**src/rtl/cpu_pkg.sv**
```systemverilog
// Shared types and constants for the RISC-V pipeline front end.
package cpu_pkg;

    localparam int XLEN = 32;

    // addi x0, x0, 0 -- the canonical bubble instruction
    localparam logic [31:0] NOP_INSTR = 32'h0000_0013;

    typedef enum logic [1:0] {
        IDLE,
        REQ,
        WAIT
    } fetch_state_t;

endpackage

```
**src/rtl/fetch_buf.sv**
```systemverilog
// One-entry holding register for a fetch response that arrives while IF/ID is stalled.
module fetch_buf
    import cpu_pkg::*;
#(
    parameter int XLEN = cpu_pkg::XLEN
) (
    input  logic            clk,
    input  logic            rst_n,
    input  logic            write,
    input  logic            clear,
    input  logic [XLEN-1:0] wr_pc,
    input  logic [XLEN-1:0] wr_instr,
    output logic            valid,
    output logic [XLEN-1:0] pc,
    output logic [XLEN-1:0] instr
);

    // Clear wins over write so a redirect can never leave a stale entry behind.
    always_ff @(posedge clk or negedge rst_n) begin
        if (!rst_n) begin
            valid <= 1'b0;
            pc    <= '0;
            instr <= XLEN'(NOP_INSTR);
        end else if (clear) begin
            valid <= 1'b0;
        end else if (write) begin
            valid <= 1'b1;
            pc    <= wr_pc;
            instr <= wr_instr;
        end
    end

endmodule

```
**src/rtl/fetch_stage.sv**
```systemverilog
// IF stage: owns the PC, fetches over a single-outstanding req/ready + rvalid
// handshake, and drives the IF/ID pipeline register consumed by ID.
module fetch_stage
    import cpu_pkg::*;
#(
    parameter int              XLEN     = cpu_pkg::XLEN,
    parameter logic [XLEN-1:0] RESET_PC = '0
) (
    input  logic            clk_i,
    input  logic            rst_i,
    input  logic            start_i,
    input  logic            pc_write_i,
    input  logic            stall_i,
    input  logic            flush_i,
    input  logic [XLEN-1:0] branch_target_i,
    output logic            imem_req_o,
    output logic [XLEN-1:0] imem_addr_o,
    input  logic            imem_ready_i,
    input  logic            imem_rvalid_i,
    input  logic [XLEN-1:0] imem_rdata_i,
    output logic [XLEN-1:0] if_id_pc_o,
    output logic [XLEN-1:0] if_id_instr_o,
    output logic            if_id_valid_o
);

    fetch_state_t    state_q;
    fetch_state_t    state_d;
    logic [XLEN-1:0] fetch_pc;
    logic [XLEN-1:0] inflight_pc;
    logic            kill;

    logic            fb_valid;
    logic [XLEN-1:0] fb_pc;
    logic [XLEN-1:0] fb_instr;

    logic            accept;
    logic            resp;
    logic            resp_keep;
    logic            if_id_load;
    logic            bypass;
    logic            fb_write;
    logic            fb_clear;

    // No new request while the buffer is occupied, so at most one response is ever parked.
    assign imem_req_o  = (state_q == REQ) && pc_write_i && !fb_valid;
    assign imem_addr_o = fetch_pc;

    assign accept     = imem_req_o && imem_ready_i;
    assign resp       = (state_q == WAIT) && imem_rvalid_i;
    assign resp_keep  = resp && !kill && !flush_i;
    assign if_id_load = !flush_i && !stall_i;
    assign bypass     = resp_keep && if_id_load && !fb_valid;
    assign fb_write   = resp_keep && !bypass;
    assign fb_clear   = flush_i || (if_id_load && fb_valid);

    fetch_buf #(.XLEN(XLEN)) u_fetch_buf (
        .clk      (clk_i),
        .rst_n    (rst_i),
        .write    (fb_write),
        .clear    (fb_clear),
        .wr_pc    (inflight_pc),
        .wr_instr (imem_rdata_i),
        .valid    (fb_valid),
        .pc       (fb_pc),
        .instr    (fb_instr)
    );

    // Next-state logic for the request/response sequencer.
    always_comb begin
        state_d = state_q;
        case (state_q)
            IDLE:    if (start_i)       state_d = REQ;
            REQ:     if (accept)        state_d = WAIT;
            WAIT:    if (imem_rvalid_i) state_d = REQ;
            default:                    state_d = IDLE;
        endcase
    end

    // State register.
    always_ff @(posedge clk_i or negedge rst_i) begin
        if (!rst_i) begin
            state_q <= IDLE;
        end else begin
            state_q <= state_d;
        end
    end

    // PC, in-flight address and the kill flag that discards a response orphaned by a redirect.
    always_ff @(posedge clk_i or negedge rst_i) begin
        if (!rst_i) begin
            fetch_pc    <= RESET_PC;
            inflight_pc <= RESET_PC;
            kill        <= 1'b0;
        end else begin
            if (flush_i) begin
                fetch_pc <= branch_target_i;
            end else if (accept) begin
                fetch_pc <= fetch_pc + XLEN'(4);
            end
            if (accept) begin
                inflight_pc <= fetch_pc;
            end
            if (resp && kill) begin
                kill <= 1'b0;
            end
            if (flush_i && (((state_q == WAIT) && !imem_rvalid_i) || accept)) begin
                kill <= 1'b1;
            end
        end
    end

    // IF/ID register: flush bubbles, stall holds, otherwise buffer first, then bypass, then bubble.
    always_ff @(posedge clk_i or negedge rst_i) begin
        if (!rst_i) begin
            if_id_pc_o    <= '0;
            if_id_instr_o <= XLEN'(NOP_INSTR);
            if_id_valid_o <= 1'b0;
        end else if (flush_i) begin
            if_id_instr_o <= XLEN'(NOP_INSTR);
            if_id_valid_o <= 1'b0;
        end else if (!stall_i) begin
            if (fb_valid) begin
                if_id_pc_o    <= fb_pc;
                if_id_instr_o <= fb_instr;
                if_id_valid_o <= 1'b1;
            end else if (bypass) begin
                if_id_pc_o    <= inflight_pc;
                if_id_instr_o <= imem_rdata_i;
                if_id_valid_o <= 1'b1;
            end else begin
                if_id_instr_o <= XLEN'(NOP_INSTR);
                if_id_valid_o <= 1'b0;
            end
        end
    end

endmodule

```
**config.mk**
```make
export PLATFORM = ihp-sg13g2
export DESIGN_NAME = fetch_stage
export DESIGN_NICKNAME = d
export VERILOG_FILES = /design/src/rtl/cpu_pkg.sv /design/src/rtl/fetch_buf.sv /design/src/rtl/fetch_stage.sv
export SDC_FILE = /design/constraint.sdc
export NUM_CORES = 1
export LEC_CHECK = 0
export ABC_CLOCK_PERIOD_IN_PS = 3100
export BUFFER_PORTS_ARGS = -buffer_cell sg13g2_buf_2
export CAP_MARGIN = 20
export CORE_MARGIN = 24
export CORE_UTILIZATION = 60
export CTS_CLUSTER_DIAMETER = 60
export CTS_CLUSTER_SIZE = 5
export DETAILED_ROUTE_END_ITERATION = 8
export PLACE_DENSITY = 0.94
export SETUP_SLACK_MARGIN = 0.1
export SLEW_MARGIN = 30
export SYNTH_ARGS = -nofsm -noshare
export SYNTH_HDL_FRONTEND = slang
export SYNTH_SLANG_ARGS = --single-unit
```
**constraint.sdc**
```tcl
create_clock -name clk_i -period 3.1 [get_ports clk_i]
set_input_delay 0.155 -clock clk_i [delete_from_list [all_inputs] [get_ports clk_i]]
set_output_delay 0.155 -clock clk_i [all_outputs]
set_load 0.01 [all_outputs]
```
**ihp-sg13g2_excerpts/config.mk**
```make
# Some lines of ihp-sg13g2/config.mk
# The design's config.mk overrides what is set with ?=.
export DONT_USE_CELLS += \
sg13g2_lgcp_1 \
sg13g2_sighold \
sg13g2_slgcp_1 \
sg13g2_dfrbp_2
export CORE_MARGIN ?= 17.5
export PLACE_DENSITY ?= 0.65
export MIN_ROUTING_LAYER    ?= Metal2
export MAX_ROUTING_LAYER    ?= Metal5
```
**ihp-sg13g2_excerpts/tech.lef**
```lef
# Some lines of ihp-sg13g2/lef/sg13g2_tech.lef
LAYER Metal2
  TYPE ROUTING ;
  DIRECTION VERTICAL ;
  PITCH 0.48 ;
  WIDTH 0.20 ;
END Metal2
LAYER Metal3
  TYPE ROUTING ;
  DIRECTION HORIZONTAL ;
  PITCH 0.42 ;
  WIDTH 0.20 ;
END Metal3
LAYER Metal4
  TYPE ROUTING ;
  DIRECTION VERTICAL ;
  PITCH 0.48 ;
  WIDTH 0.20 ;
END Metal4
LAYER Metal5
  TYPE ROUTING ;
  DIRECTION HORIZONTAL ;
  PITCH 0.42 ;
  WIDTH 0.20 ;
END Metal5
# Some lines of ihp-sg13g2/lef/sg13g2_stdcell.lef
SITE CoreSite
  CLASS CORE ;
  SIZE 0.48 BY 3.78 ;
END CoreSite
```
**ihp-sg13g2_excerpts/setRC.tcl**
```tcl
# Some lines of ihp-sg13g2/setRC.tcl
# Resistance in kohm and capacitance in pF, per um of wire. Final timing uses extracted values instead.
set_layer_rc -layer Metal2 -resistance 2.53519E-03 -capacitance 1.69121E-04
set_layer_rc -layer Metal3 -resistance 1.54329E-03 -capacitance 1.82832E-04
set_layer_rc -layer Metal4 -resistance 6.31424E-04 -capacitance 1.66454E-04
set_layer_rc -layer Metal5 -resistance 6.84051E-04 -capacitance 8.57431E-05
set_wire_rc -signal -resistance 2.07259E-03 -capacitance 1.73072E-04
set_wire_rc -clock -resistance 2.48603E-03 -capacitance 1.44812E-04
```
**ihp-sg13g2_excerpts/cells.lib**
```liberty
/* Parts of the Liberty data used for synthesis and timing (excerpt, values as in the source). It
   holds, for a selection of cell families, the type with the most total area after synthesis (run
   1). It also covers part of the worst setup path after synthesis (run 1). Delay tables are given
   for some arcs of that path, cut to the rows and columns near its slews and loads. Further tables
   are examples, with their first few index points only. Other cells, attributes and tables are
   omitted. */
/* ihp-sg13g2/lib/sg13g2_stdcell_typ_1p20V_25C.lib */
library (sg13g2_stdcell_typ_1p20V_25C) {
  delay_model : table_lookup;
  capacitive_load_unit (1,pf);
  leakage_power_unit : "1pW";
  time_unit : "1ns";
  voltage_unit : "1V";
  nom_temperature : 25;
  nom_voltage : 1.2;
  operating_conditions (sg13g2_stdcell_typ_1p20V_25C) {
    process : 1;
    temperature : 25;
    voltage : 1.2;
  }
  power_lut_template (POWER_7x7ds1) {
    variable_1 : input_transition_time;
    variable_2 : total_output_net_capacitance;
  }
  lu_table_template (TIMING_DELAY_7x7ds1) {
    variable_1 : input_net_transition;
    variable_2 : total_output_net_capacitance;
  }
  power_lut_template (passive_POWER_7x1ds1) {
    variable_1 : input_transition_time;
  }
  cell (sg13g2_a22oi_1) {
    area : 10.8486;
    cell_leakage_power : 138.865;
    pin (Y) {
      direction : "output";
      function : "!((A1*A2)+(B1*B2))";
    }
    pin (A1) {
      direction : "input";
      capacitance : 0.00310361;
    }
    pin (A2) {
      direction : "input";
      capacitance : 0.00309569;
    }
    pin (B1) {
      direction : "input";
      capacitance : 0.00303787;
    }
    pin (B2) {
      direction : "input";
      capacitance : 0.00301539;
    }
  }
  cell (sg13g2_buf_16) {
    area : 45.36;
    pin (X) {
      direction : "output";
      function : "A";
      timing () {
        related_pin : "A";
        timing_sense : positive_unate;
        timing_type : combinational;
        cell_fall (TIMING_DELAY_7x7ds1) {
          index_1 ("0.0186, 0.0966");
          index_2 ("0.001, 0.3744");
          values ( \
            "0.0631229, 0.12956", \
            "0.100157, 0.167888" \
          );
        }
      }
    }
    pin (A) {
      direction : "input";
      capacitance : 0.0170499;
    }
  }
  cell (sg13g2_buf_2) {
    area : 9.072;
    pin (X) {
      direction : "output";
      function : "A";
      timing () {
        related_pin : "A";
        timing_sense : positive_unate;
        timing_type : combinational;
        cell_fall (TIMING_DELAY_7x7ds1) {
          index_1 ("0.0186, 0.0966, 0.174");
          index_2 ("0.001, 0.0468, 0.078");
          values ( \
            "0.0610477, 0.122568, 0.157706", \
            "0.0973287, 0.160149, 0.195372", \
            "0.121182, 0.185907, 0.221283" \
          );
        }
      }
    }
    pin (A) {
      direction : "input";
      capacitance : 0.00261926;
    }
  }
  cell (sg13g2_buf_4) {
    area : 14.5152;
    pin (X) {
      direction : "output";
      function : "A";
      timing () {
        related_pin : "A";
        timing_sense : positive_unate;
        timing_type : combinational;
        cell_fall (TIMING_DELAY_7x7ds1) {
          index_1 ("0.0186, 0.0966");
          index_2 ("0.001, 0.0936");
          values ( \
            "0.0624446, 0.126646", \
            "0.0998451, 0.165055" \
          );
        }
      }
    }
    pin (A) {
      direction : "input";
      capacitance : 0.00370215;
    }
  }
  cell (sg13g2_dfrbpq_1) {
    area : 48.9888;
    cell_leakage_power : 510.516;
    pin (Q) {
      direction : "output";
      function : "IQ";
      timing () {
        related_pin : "CLK";
        timing_sense : non_unate;
        timing_type : rising_edge;
        cell_fall (TIMING_DELAY_7x7ds1) {
          index_1 ("0.0186, 0.0966");
          index_2 ("0.001, 0.0234");
          values ( \
            "0.154285, 0.209118", \
            "0.191894, 0.246853" \
          );
        }
      }
    }
    pin (CLK) {
      direction : "input";
      capacitance : 0.00276968;
      internal_power () {
        rise_power (passive_POWER_7x1ds1) {
          index_1 ("0.0186, 0.0966, 0.174");
          values ( \
            "0.0110468, 0.0106605, 0.0106869" \
          );
        }
      }
    }
    pin (D) {
      direction : "input";
      capacitance : 0.00141962;
    }
    pin (RESET_B) {
      direction : "input";
      capacitance : 0.00508666;
    }
    ff (IQ,IQN) {
      clear : "RESET_B'";
      clocked_on : "CLK";
      next_state : "D";
    }
  }
  cell (sg13g2_mux2_1) {
    area : 18.144;
    cell_leakage_power : 246.339;
    pin (X) {
      direction : "output";
      function : "(!S*A0)+(S*A1)";
      internal_power () {
        related_pin : "S";
        rise_power (POWER_7x7ds1) {
          index_1 ("0.0186, 0.0966");
          index_2 ("0.001, 0.0234");
          values ( \
            "0.00907677, 0.00945737", \
            "0.00898543, 0.00934673" \
          );
        }
      }
    }
    pin (A0) {
      direction : "input";
      capacitance : 0.00278055;
    }
    pin (A1) {
      direction : "input";
      capacitance : 0.00288461;
    }
    pin (S) {
      direction : "input";
      capacitance : 0.00505031;
    }
  }
  cell (sg13g2_nand3_1) {
    area : 9.072;
    pin (Y) {
      direction : "output";
      function : "!(A*B*C)";
      timing () {
        related_pin : "C";
        timing_sense : negative_unate;
        timing_type : combinational;
        cell_rise (TIMING_DELAY_7x7ds1) {
          index_1 ("0.0186, 0.0966, 0.174");
          index_2 ("0.001, 0.0234");
          values ( \
            "0.0313866, 0.0958941", \
            "0.0617536, 0.139592", \
            "0.0792797, 0.175198" \
          );
        }
      }
    }
    pin (A) {
      direction : "input";
      capacitance : 0.00287977;
    }
    pin (B) {
      direction : "input";
      capacitance : 0.00300949;
    }
    pin (C) {
      direction : "input";
      capacitance : 0.00297917;
    }
  }
  cell (sg13g2_nor2_1) {
    area : 7.2576;
    cell_leakage_power : 82.9235;
    pin (Y) {
      direction : "output";
      function : "!(A+B)";
    }
    pin (A) {
      direction : "input";
      capacitance : 0.00304068;
    }
    pin (B) {
      direction : "input";
      capacitance : 0.00291906;
    }
  }
  cell (sg13g2_o21ai_1) {
    area : 9.072;
    cell_leakage_power : 126.64;
    pin (Y) {
      direction : "output";
      function : "!((A1+A2)*B1)";
    }
    pin (A1) {
      direction : "input";
      capacitance : 0.00337155;
    }
    pin (A2) {
      direction : "input";
      capacitance : 0.0033406;
    }
    pin (B1) {
      direction : "input";
      capacitance : 0.00320963;
    }
  }
  cell (sg13g2_or4_1) {
    area : 14.5152;
    pin (X) {
      direction : "output";
      function : "(A+B+C+D)";
      timing () {
        related_pin : "B";
        timing_sense : positive_unate;
        timing_type : combinational;
        cell_fall (TIMING_DELAY_7x7ds1) {
          index_1 ("0.0186, 0.0966");
          index_2 ("0.001, 0.0234");
          values ( \
            "0.181325, 0.268258", \
            "0.207851, 0.294941" \
          );
        }
      }
      timing () {
        related_pin : "C";
        timing_sense : positive_unate;
        timing_type : combinational;
        cell_fall (TIMING_DELAY_7x7ds1) {
          index_1 ("0.0186, 0.0966");
          index_2 ("0.001, 0.0234");
          values ( \
            "0.166238, 0.252877", \
            "0.191865, 0.279143" \
          );
        }
      }
    }
    pin (A) {
      direction : "input";
      capacitance : 0.00258785;
    }
    pin (B) {
      direction : "input";
      capacitance : 0.00249715;
    }
    pin (C) {
      direction : "input";
      capacitance : 0.00246439;
    }
    pin (D) {
      direction : "input";
      capacitance : 0.00238229;
    }
  }
}
```
* Use of the excerpt's cells after synthesis (run 1)
** Instances and area
- dfrbpq_1 :: count 197, area of all instances 9650.8 um2
- mux2_1 :: count 146, area of all instances 2649.0 um2
- a22oi_1 :: count 40, area of all instances 433.9 um2
- o21ai_1 :: count 47, area of all instances 426.4 um2
- nor2_1 :: count 52, area of all instances 377.4 um2
- nand3_1 :: count 36, area of all instances 326.6 um2
- buf_2 :: count 23, area of all instances 208.7 um2
- or4_1 :: count 11, area of all instances 159.7 um2
- buf_4 :: count 7, area of all instances 101.6 um2
- buf_16 :: count 1, area of all instances 45.4 um2
- types not in the excerpt (23) :: count 221, area of all instances 1985.0 um2
- all cells :: count 781, area of all instances 16364.4 um2

* Slew, load and delay along the worst setup path after synthesis (run 1)
No wires, ideal clock.
** Start of the path
- Path type :: register -> register
- Launch clock arrival :: 0.0000 ns
** Arc by arc
- dfrbpq_1 :: pins CLK -> Q, transitions rise -> fall, slew at the input 0.0000 ns, load capacitance 0.0168 pF, arc delay 0.1839 ns
- buf_16 :: pins A -> X, transitions fall -> fall, slew at the input 0.0597 ns, load capacitance 0.0355 pF, arc delay 0.0888 ns
- or2_1 :: pins A -> X, transitions fall -> fall, slew at the input 0.0240 ns, load capacitance 0.0036 pF, arc delay 0.1021 ns
- buf_4 :: pins A -> X, transitions fall -> fall, slew at the input 0.0300 ns, load capacitance 0.0218 pF, arc delay 0.0824 ns
- or4_1 :: pins B -> X, transitions fall -> fall, slew at the input 0.0319 ns, load capacitance 0.0026 pF, arc delay 0.1920 ns
- buf_2 :: pins A -> X, transitions fall -> fall, slew at the input 0.0415 ns, load capacitance 0.0127 pF, arc delay 0.0875 ns
- buf_2 :: pins A -> X, transitions fall -> fall, slew at the input 0.0334 ns, load capacitance 0.0257 pF, arc delay 0.1013 ns
- or4_1 :: pins C -> X, transitions fall -> fall, slew at the input 0.0518 ns, load capacitance 0.0029 pF, arc delay 0.1844 ns
- nand3_1 :: pins C -> Y, transitions fall -> rise, slew at the input 0.0423 ns, load capacitance 0.0014 pF, arc delay 0.0419 ns
** End of the path
- Arrival time :: 1.0642 ns
- Data required time :: 2.9810 ns
- Path slack :: 1.9168 ns

==> results of run 1 <==
## registers in the layout, summed over array words and instances, names as in the netlist
register and count:
if_id_pc_o 32, if_id_instr_o 32, imem_addr_o 32, u_fetch_buf.valid 1
state_q 2, if_id_valid_o 1, kill 1, u_fetch_buf.pc 32
u_fetch_buf.instr 32, inflight_pc 32
## worst min-delay path by stage
stage | to | slack (ns) | start
detailed placement | if_id_instr_o[29]$_DFFE_PN0P_ | 0.29 | if_id_instr_o[29]$_DFFE_PN0P_
CTS | imem_addr_o[29]$_DFFE_PN0P_ | 0.003 | branch_target_i[29]
finish | imem_addr_o[29]$_DFFE_PN0P_ | 0.03 | branch_target_i[29]
global placement | inflight_pc[6]$_DFFE_PN0P_ | 0.28 | inflight_pc[6]$_DFFE_PN0P_
global route | imem_addr_o[20]$_DFFE_PN0P_ | 0.0006 | branch_target_i[20]
floorplan | u_fetch_buf.instr[0]$_DFFE_PN1P_ | 0.23 | imem_rdata_i[0]
## layer usage
layer   up-vias  wire (um)  global-route usage [%]
Metal1     3596          -                       -
Metal2     3648      19500                    28.9
Metal3      408      16600                    16.6
Metal4        8       2190                   0.569
Metal5        -         55                       0
## report_power, final
group          internal [mW]  switching, mW  total [mW]
registers               4.25          0.289        4.54
clock network           1.54          0.784        2.32
logic                  0.543          0.435       0.978
## kinds of logic after synthesis
family / after synthesis
and+or+nand+nor: 218
buffers and inverters: 86
muxes: 146
xor gates and xnor gates: 5
DFF: 197
AOI/OAI and AO/OA: 129
## placed cells by master (no fill, tap or decap), types with 16 or more instances in the layout
master         count
dfrbpq_1         197
buf_2            169
mux2_1           146
buf_1            107
dlygate4sd3_1     56
nor2_1            52
o21ai_1           47
nand2_1           42
a22oi_1           40
a21oi_1           37
nand3_1           36
buf_8             33
inv_1             25
buf_16            16
## layout make-up
| cell class | count | share of cell area, % |
|---|---|---|
| multi-input combinational | 498 | 29.2 |
| clock buffer | 49 | 7.33 |
| timing repair buffer | 333 | 15.8 |
| sequential | 197 | 47.1 |
| inverter | 20 | 0.531 |
| clock inverter | 5 | 0.133 |
## critical path, stage by stage, from the launching register on
cell and delay, ns:
dfrbpq_1 0.24, buf_1 0.19, buf_1 0.21, buf_1 0.20, buf_1 0.24, buf_1 0.28, mux2_1 0.23, mux2_1 0.13
## per-stage QoR
step / std cells / worst slack (ns) / power, mW
floorplan: 781 / 1.92 / 5.02
global placement: 992 / 1.38 / 5.40
detailed placement: 992 / 1.31 / 5.45
CTS: 1102 / 1.24 / 7.81
global route: 1102 / 1.15 / 8.07
finish: 1102 / 1.26 / 7.83
==> results.yml, run 1 <==
synthesis:
  synth_seq_cells: 197
  synth_compound_area_share_pct: 7.72
  syn_nets: 853
  synth_simple_gate_area_share_pct: 12.2
  yosysMostFrequentCell: "dfrbpq_1"
  ys_seq_area_share_pct: 59.0
  muxShareOfSynthArea_pct: 16.2
  synth.distinct_cells: 33
  ys_top_cells_by_count: "dfrbpq_1 (197), mux2_1 (146), nor2_1 (52)"
  yosysWarnings: 1
  synth-xor-area-share_pct: 0.443
  synthTopCellsByArea: "dfrbpq_1 (59%), mux2_1 (16%), a22oi_1 (2.7%)"
  synth_area_per_cell_um2: 21.0
  dominantRegCellSynth: "dfrbpq_1"
  synthCells: 781
  yosys.area.top_type: "dfrbpq_1"
  syn_area_um2: 16400
  synth_comb_area_leader: "multiplexers"
  yosysTopAreaCellShare_pct: 59.0
min_path:
  whs_path_depth: 3
  hold_path_class: "input port to flip-flop"
critical_path:
  endpoint_kind: "flip-flop"
  crit_arrival_ns: 2.09
  crit_end: "if_id_pc_o[16]$_DFFE_PN0P_"
  crit_type: "flip-flop to flip-flop"
  critPathLaunch: "u_fetch_buf.valid$_DFFE_PN0P_"
  rrSetupSlack_ns: 1.26
  r2r.worst_path.cells: 7
  startpoint_type: "flip-flop"
  r2r_end: "if_id_pc_o[16]$_DFFE_PN0P_"
  worst-path-max-fanout: 8
  cp.required_ns: 3.35
  rr_startpoint: "u_fetch_buf.valid$_DFFE_PN0P_"
die:
  rows: 43
  taps: 0
  coreArea_um2: 26800
  fp.dieH_um: 213
  die_x_um: 213
  dieArea_um2: 45400
  io_pins: 170
  start_util_pct: 61.0
layout:
  post-route-util_pct: 76.4
  finalInstanceArea_um2: 20500
  multi_input_area_um2: 5980
  area_growth_pct: 25.3
  seq_area_um2: 9650
  n_fill_cell: 915
  n_antenna_cell: 0
  drive_gt1_share_pct: 20.2
  nets: 1171
timing:
  finClkSkew_ns: 0.00662
  setup_violations: 0
  fanout_violations: 1
  slew_headroom_pct: 82.2
  rsz0062_at_grt: "false"
  fmax_mhz: 542
  min_period_over_period_pct: 59.5
  hold_ws_ns: 0.0263
  min_period_ns: 1.84
  tightest_slew_ns: 0.446
  hold_viol: 0
  drv_slew: 0
  setup_tns_ns: 0
routing:
  drc: 0
  first_pass_iters: 5
  postRouteAntennaNets: 0
  vias_per_cell: 6.95
  route.detailed.wl_per_inst_um: 34.8
  wirelength_um: 38300
  vias: 7660
  drt_iter0_drc: 623
pwr:
  vdd_drop_max_mv: 5.43
  leakagePower_nw: 594
  p_per_area_nw_per_um2: 382
placed_design:
  place_area_um2: 18100
  dpl.hpwl_um: 25400
  port_buffers: 169
  gp_congestion: 0.572
clocking:
  cts_resized: 0
  clk_latency_ns: 0.37
  cts.sinks: 197
  cts_setup_buffers: 0
  cts_tree: "built"
  cts_buffer_depth: 3
  htreeDepth: 5
  cts_root_buffer: "buf_8"
  cts_buffers: 49
  clk_pin_slew_worst_paths_ns: 0.03
  postCtsHoldBufs: 56
global_route:
  grt_pass1_wl_um: 57600
  grtUsageTotal_pct: 11.1
  gr-total-overflow: 0
  antenna_found_initial: 0
  grt_pass1_vias: 7574
  grt_start_max_net_pins: 17
run:
  max-cap-violations: 0
run_status:
  violations: "max-fanout violations"
  status: "complete, but fails checks"
(Power assumes the default switching activity.)
==> inputs of run 2 (changes only) <==
--- a/config.mk
+++ b/config.mk
@@ -5,15 +5,15 @@
 export SDC_FILE = /design/constraint.sdc
 export NUM_CORES = 1
 export LEC_CHECK = 0
-export ABC_CLOCK_PERIOD_IN_PS = 3100
+export ABC_CLOCK_PERIOD_IN_PS = 1700
 export BUFFER_PORTS_ARGS = -buffer_cell sg13g2_buf_2
 export CAP_MARGIN = 20
 export CORE_MARGIN = 24
-export CORE_UTILIZATION = 60
+export CORE_UTILIZATION = 56
 export CTS_CLUSTER_DIAMETER = 60
 export CTS_CLUSTER_SIZE = 5
 export DETAILED_ROUTE_END_ITERATION = 8
-export PLACE_DENSITY = 0.94
+export PLACE_DENSITY = 0.89
 export SETUP_SLACK_MARGIN = 0.1
 export SLEW_MARGIN = 30
 export SYNTH_ARGS = -nofsm -noshare
==> constraint.sdc (replaced) <==
create_clock -name clk_i -period 1.7 [get_ports clk_i]
set_input_delay 0.085 -clock clk_i [delete_from_list [all_inputs] [get_ports clk_i]]
set_output_delay 0.085 -clock clk_i [all_outputs]
set_load 0.01 [all_outputs]
==> results.yml, run 2 (same netlist as run 1, synthesis figures left out) <==
die:
  taps: 0
  start_util_pct: 57.6
  die_x_um: 219
  coreArea_um2: 28400
  io_pins: 170
  fp.dieH_um: 219
  rows: 44
  dieArea_um2: 47900
clocking:
  clk_latency_ns: 0.38
  cts_buffer_depth: 3
  cts_tree: "built"
  cts_buffers: 49
  cts.sinks: 197
  cts_root_buffer: "buf_8"
  cts_resized: 0
  htreeDepth: 5
  clk_pin_slew_worst_paths_ns: 0.03
timing:
  min_period_ns: 1.45
  hold_viol: 0
  setup_tns_ns: 0
  setup_violations: 0
  slew_headroom_pct: 81.2
  tightest_slew_ns: 0.470
  rsz0062_at_grt: "false"
  min_period_over_period_pct: 85.5
  fanout_violations: 1
  finClkSkew_ns: 0.00744
  drv_slew: 0
  fmax_mhz: 688
critical_path:
  r2r_end: "imem_addr_o[25]$_DFFE_PN0P_"
  path_buf_inv: 1
  cp_slowest_cell: "or4_1"
  max_stage_delay_ns: 0.37
  cp.required_ns: 1.93
  cp.depth: 5
  crit_path_frequent_cell: "nand4_1"
  r2r.worst_path.cells: 5
  startpoint_type: "flip-flop"
  crit_type: "flip-flop to flip-flop"
  rrSetupSlack_ns: 0.25
  crit_chain: "nand4_1, or4_1, buf_1, o21ai_1, nand4_1"
  endpoint_kind: "flip-flop"
  rr_startpoint: "imem_addr_o[4]$_DFFE_PN0P_"
  worst-path-max-fanout: 8
  critPathLaunch: "imem_addr_o[4]$_DFFE_PN0P_"
  cp_top_family: "simple AND/OR/NAND/NOR gates"
  crit_arrival_ns: 1.69
routing:
  wl_metal3_um: 16500
  wl_metal4_um: 1980
  first_pass_iters: 4
  wirelength_um: 37500
  vias: 7396
  vias_per_cell: 6.59
  route.detailed.wl_per_inst_um: 33.4
  metal2_length_um: 19000
  drc: 0
  postRouteAntennaNets: 0
  highest-signal-layer: "Metal5"
  drt_iter0_drc: 429
layout:
  layout_common_cells: "dfrbpq_1 (197), buf_2 (179), mux2_1 (146)"
  seq_area_um2: 9650
  nets: 1192
  n_fill_cell: 1095
  final_cells: 1123
  final_common_cell: "dfrbpq_1"
  drive_gt1_share_pct: 20.9
  n_antenna_cell: 0
  multi_input_area_um2: 5980
  area_growth_pct: 27.1
placed_design:
  port_buffers: 169
  gp_congestion: 0.569
  dpl.hpwl_um: 26100
  place_inst: 1002
global_route:
  grt_pass1_wl_um: 56300
  grt_pass1_vias: 7546
  grtUsageTotal_pct: 10.3
  grt_start_max_net_pins: 17
  antenna_found_initial: 0
  gr-total-overflow: 0
run:
  max-cap-violations: 0
min_path:
  hold_path_class: "input port to asynchronous set/reset pin"
run_status:
  violations: "max-fanout violations"
  status: "complete, but fails checks"
pwr:
  vdd_drop_max_mv: 10.5
  leakagePower_nw: 668
  p_per_area_nw_per_um2: 685
==> run 2: cell types whose count changed in the layout (fill, tap and decap cells not counted), sizes merged <==
cell         previous run  this run
buf                   326       336
dlygate4sd3            56        67
==> run 2: worst reg2reg max path: stages, from the launching register on <==
cell,delay (ns)
dfrbpq_1,0.24
nand4_1,0.22
or4_1,0.37
buf_1,0.20
o21ai_1,0.14
nand4_1,0.14
==> run 2: worst max-delay path by stage <==
stage	endpoint	slack [ns]
floorplan	imem_addr_o[18]$_DFFE_PN0P_	0.52
global placement	u_fetch_buf.pc[15]$_DFFE_PN0P_	0.30
detailed placement	u_fetch_buf.pc[21]$_DFFE_PN0P_	0.27
CTS	u_fetch_buf.pc[17]$_DFFE_PN0P_	0.25
global route	imem_addr_o[25]$_DFFE_PN0P_	0.12
finish	imem_addr_o[25]$_DFFE_PN0P_	0.25
==> run 2: power breakdown <==
group          total [mW]  switching [mW]  internal, mW
Clock                4.22            1.41          2.80
Sequential           8.25           0.504          7.74
Combinational        1.78           0.767          1.01
==> run 2: per-layer routing <==
metal / GRT usage (%) / vias to the layer above
Metal1: - / 3637
Metal5: 0 / -
Metal4: 0.624 / 4
Metal3: 16.0 / 286
Metal2: 25.9 / 3469
==> run 2: layout make-up <==
| type | count | area share (%) |
|---|---|---|
| clock buffer | 49 | 7.23 |
| clock inverter | 5 | 0.131 |
| multi-input combinational | 498 | 28.7 |
| inverter | 20 | 0.523 |
| timing repair buffer | 354 | 17.0 |
| sequential | 197 | 46.4 |
==> run 2: metrics by stage <==
step | util [%] | area (um^2) | power (mW) | worst slack (ns) | hold slack, ns
after floorplan | - | 16400 | 9.16 | 0.517 | 0.157
after global placement | 64.0 | 18200 | 9.86 | 0.301 | 0.231
after detailed placement | 64.0 | 18200 | 9.96 | 0.270 | 0.239
after CTS | 73.2 | 20800 | 14.2 | 0.252 | 0.0397
after global routing | 73.2 | 20800 | 14.7 | 0.119 | 0.0264
final | 73.2 | 20800 | 14.2 | 0.246 | 0.0239
==> run 2: repair_timing <==
action	CTS	global route
endpoints found under the hold margin	99	0
setup endpoints to repair	0	2
setup buffers	0	0
hold buffers	67	0
==> inputs of run 3 (changes only) <==
--- a/config.mk
+++ b/config.mk
@@ -18,4 +18,5 @@
 export SLEW_MARGIN = 30
 export SYNTH_ARGS = -nofsm -noshare
 export SYNTH_HDL_FRONTEND = slang
+export SYNTH_HIERARCHICAL = 1
 export SYNTH_SLANG_ARGS = --single-unit
==> results.yml, run 3 <==
routing:
  postRouteAntennaNets: 0
  drt_iter0_drc: 556
  drc: 0
  vias_per_cell: 6.68
  first_pass_iters: 4
  metal2_length_um: 20600
  wl_metal4_um: 1770
  wirelength_um: 37200
  route.detailed.wl_per_inst_um: 33.2
  wl_metal3_um: 14900
  vias: 7497
critical_path:
  startpoint_type: "flip-flop"
  crit_type: "flip-flop to flip-flop"
  r2r.worst_path.cells: 6
  crit_arrival_ns: 1.75
  rrSetupSlack_ns: 0.20
  worst-path-max-fanout: 8
  r2r_end: "u_fetch_buf/pc[20]$_DFFE_PN0P_"
  cp.required_ns: 1.95
  critPathLaunch: "state_q[0]$_DFFE_PN0P_"
  rr_startpoint: "state_q[0]$_DFFE_PN0P_"
  endpoint_kind: "flip-flop"
layout:
  n_fill_cell: 1067
  final_common_cell: "dfrbpq_1"
  n_antenna_cell: 0
  drive_gt1_share_pct: 22.3
  nets: 1192
  post-route-util_pct: 72.4
  finalInstanceArea_um2: 20600
  final_cells: 1123
  area_growth_pct: 25.6
  layout_common_cells: "dfrbpq_1 (197), buf_2 (174), buf_1 (107)"
die:
  dieArea_um2: 48000
  taps: 0
  coreArea_um2: 28400
  io_pins: 170
  start_util_pct: 57.6
  fp.dieH_um: 219
  die_x_um: 219
  rows: 44
pwr:
  leakagePower_nw: 686
  vdd_drop_max_mv: 14.5
  p_per_area_nw_per_um2: 668
min_path:
  whs_path_depth: 4
  hold_path_class: "input port to flip-flop"
  worstHoldEndpoint: "u_fetch_buf/valid$_DFFE_PN0P_"
  min_from: "stall_i"
timing:
  setup_violations: 0
  slew_headroom_pct: 86.2
  min_period_over_period_pct: 88.2
  tightest_slew_ns: 0.346
  setup_tns_ns: 0
  min_period_ns: 1.50
  rsz0062_at_grt: "true"
  fmax_mhz: 667
  hold_viol: 0
  fanout_violations: 1
  drv_slew: 0
  finClkSkew_ns: 0.00732
global_route:
  gr-total-overflow: 0
  antenna_found_initial: 0
  grt_pass1_vias: 7441
  grt_start_max_net_pins: 17
  grt_pass1_wl_um: 56800
  grtUsageTotal_pct: 10.3
clocking:
  cts_buffers: 49
  cts_buffer_depth: 3
  cts.sinks: 197
  cts_tree: "built"
  clk_latency_ns: 0.38
  clk_pin_slew_worst_paths_ns: 0.03
  htreeDepth: 5
  cts_root_buffer: "buf_8"
synthesis:
  synth_seq_cells: 197
  yosys.area.top_type: "dfrbpq_1"
  syn_area_um2: 16400
  dominantRegCellSynth: "dfrbpq_1"
  synthCells: 781
  ys_seq_area_share_pct: 58.9
  syn_nets: 853
  synth_area_per_cell_um2: 21.0
  yosysTopAreaCellShare_pct: 58.9
  ys_top_cells_by_count: "dfrbpq_1 (197), mux2_1 (95), nand2_1 (71)"
  synthTopCellsByArea: "dfrbpq_1 (59%), mux2_1 (11%), o21ai_1 (3.8%)"
  synth.distinct_cells: 32
  yosysWarnings: 4
  yosysMostFrequentCell: "dfrbpq_1"
run_status:
  violations: "max-fanout violations"
  status: "complete, but fails checks"
placed_design:
  place_inst: 999
  place_area_um2: 17900
  dpl.hpwl_um: 25000
  port_buffers: 169
  gp_congestion: 0.550
run:
  max-cap-violations: 0
run 3: how the worst max path moves through the flow:
stage / endpoint / cells after the start
after global routing: u_fetch_buf/pc[24]$_DFFE_PN0P_ / 6
after CTS: u_fetch_buf/pc[24]$_DFFE_PN0P_ / 6
after detailed placement: u_fetch_buf/pc[20]$_DFFE_PN0P_ / 6
final: u_fetch_buf/pc[20]$_DFFE_PN0P_ / 6
after global placement: u_fetch_buf/pc[24]$_DFFE_PN0P_ / 6
after floorplan: u_fetch_buf/pc[0]$_DFFE_PN0P_ / 9
run 3: cell families (layout without fill, tap and decap cells):
| family | Yosys count | count (layout) | synth area share [%] |
|---|---|---|---|
| AND/OR/NAND/NOR | 206 | 206 | 12.1 |
| multiplexers | 95 | 95 | 10.5 |
| XOR/XNOR | 29 | 29 | 2.57 |
| AO/OA/AOI/OAI | 169 | 169 | 9.79 |
| buffers and inverters | 85 | 427 | 6.13 |
| flip-flops | 197 | 197 | 58.9 |
run 3: timing repair:
item | 4_1_cts | 5_1_grt
setup buffers | 0 | 3
gates resized for setup | 0 | 1
hold buffers | 67 | 0
endpoints found under the hold margin | 100 | 0
endpoints found under the setup margin | 0 | 24
run 3: critical path: stages, from the launching register on:
cell	delay [ns]
dfrbpq_1	0.21
nand3b_1	0.19
nor4_1	0.21
nor2b_2	0.22
buf_4	0.17
buf_1	0.18
mux2_1	0.20
run 3: layer usage:
metal   vias up  part of all wire, %  GRT usage [%]
Metal1     3565                    -              -
Metal2     3668                   55           28.1
Metal3      262                   40           14.4
Metal4        2                  4.8          0.348
Metal5        -                0.046              0
run 3: through the flow:
| stage | total power, mW | hold slack, ns | worst slack [ns] |
|---|---|---|---|
| final | 13.7 | 0.0266 | 0.201 |
| after global routing | 14.2 | 0.0108 | 0.0873 |
| after CTS | 13.7 | 0.0137 | 0.187 |
| after detailed placement | 9.35 | 0.254 | 0.202 |
| after global placement | 9.27 | 0.250 | 0.269 |
| after floorplan | 8.68 | 0.182 | 0.295 |
run 3: final cells by class:
type	count	area (um^2)	share of cell area, %
sequential	197	9650	46.9
multi-input combinational	499	5720	27.8
timing repair buffer	353	3550	17.3
clock buffer	49	1500	7.31
inverter	20	109	0.529
clock inverter	5	27.2	0.132
run 3: report_power, final:
part / internal, mW / switching [mW] / total, mW
registers: 7.43 / 0.424 / 7.86
clock network: 2.80 / 1.44 / 4.25
logic: 0.866 / 0.762 / 1.63
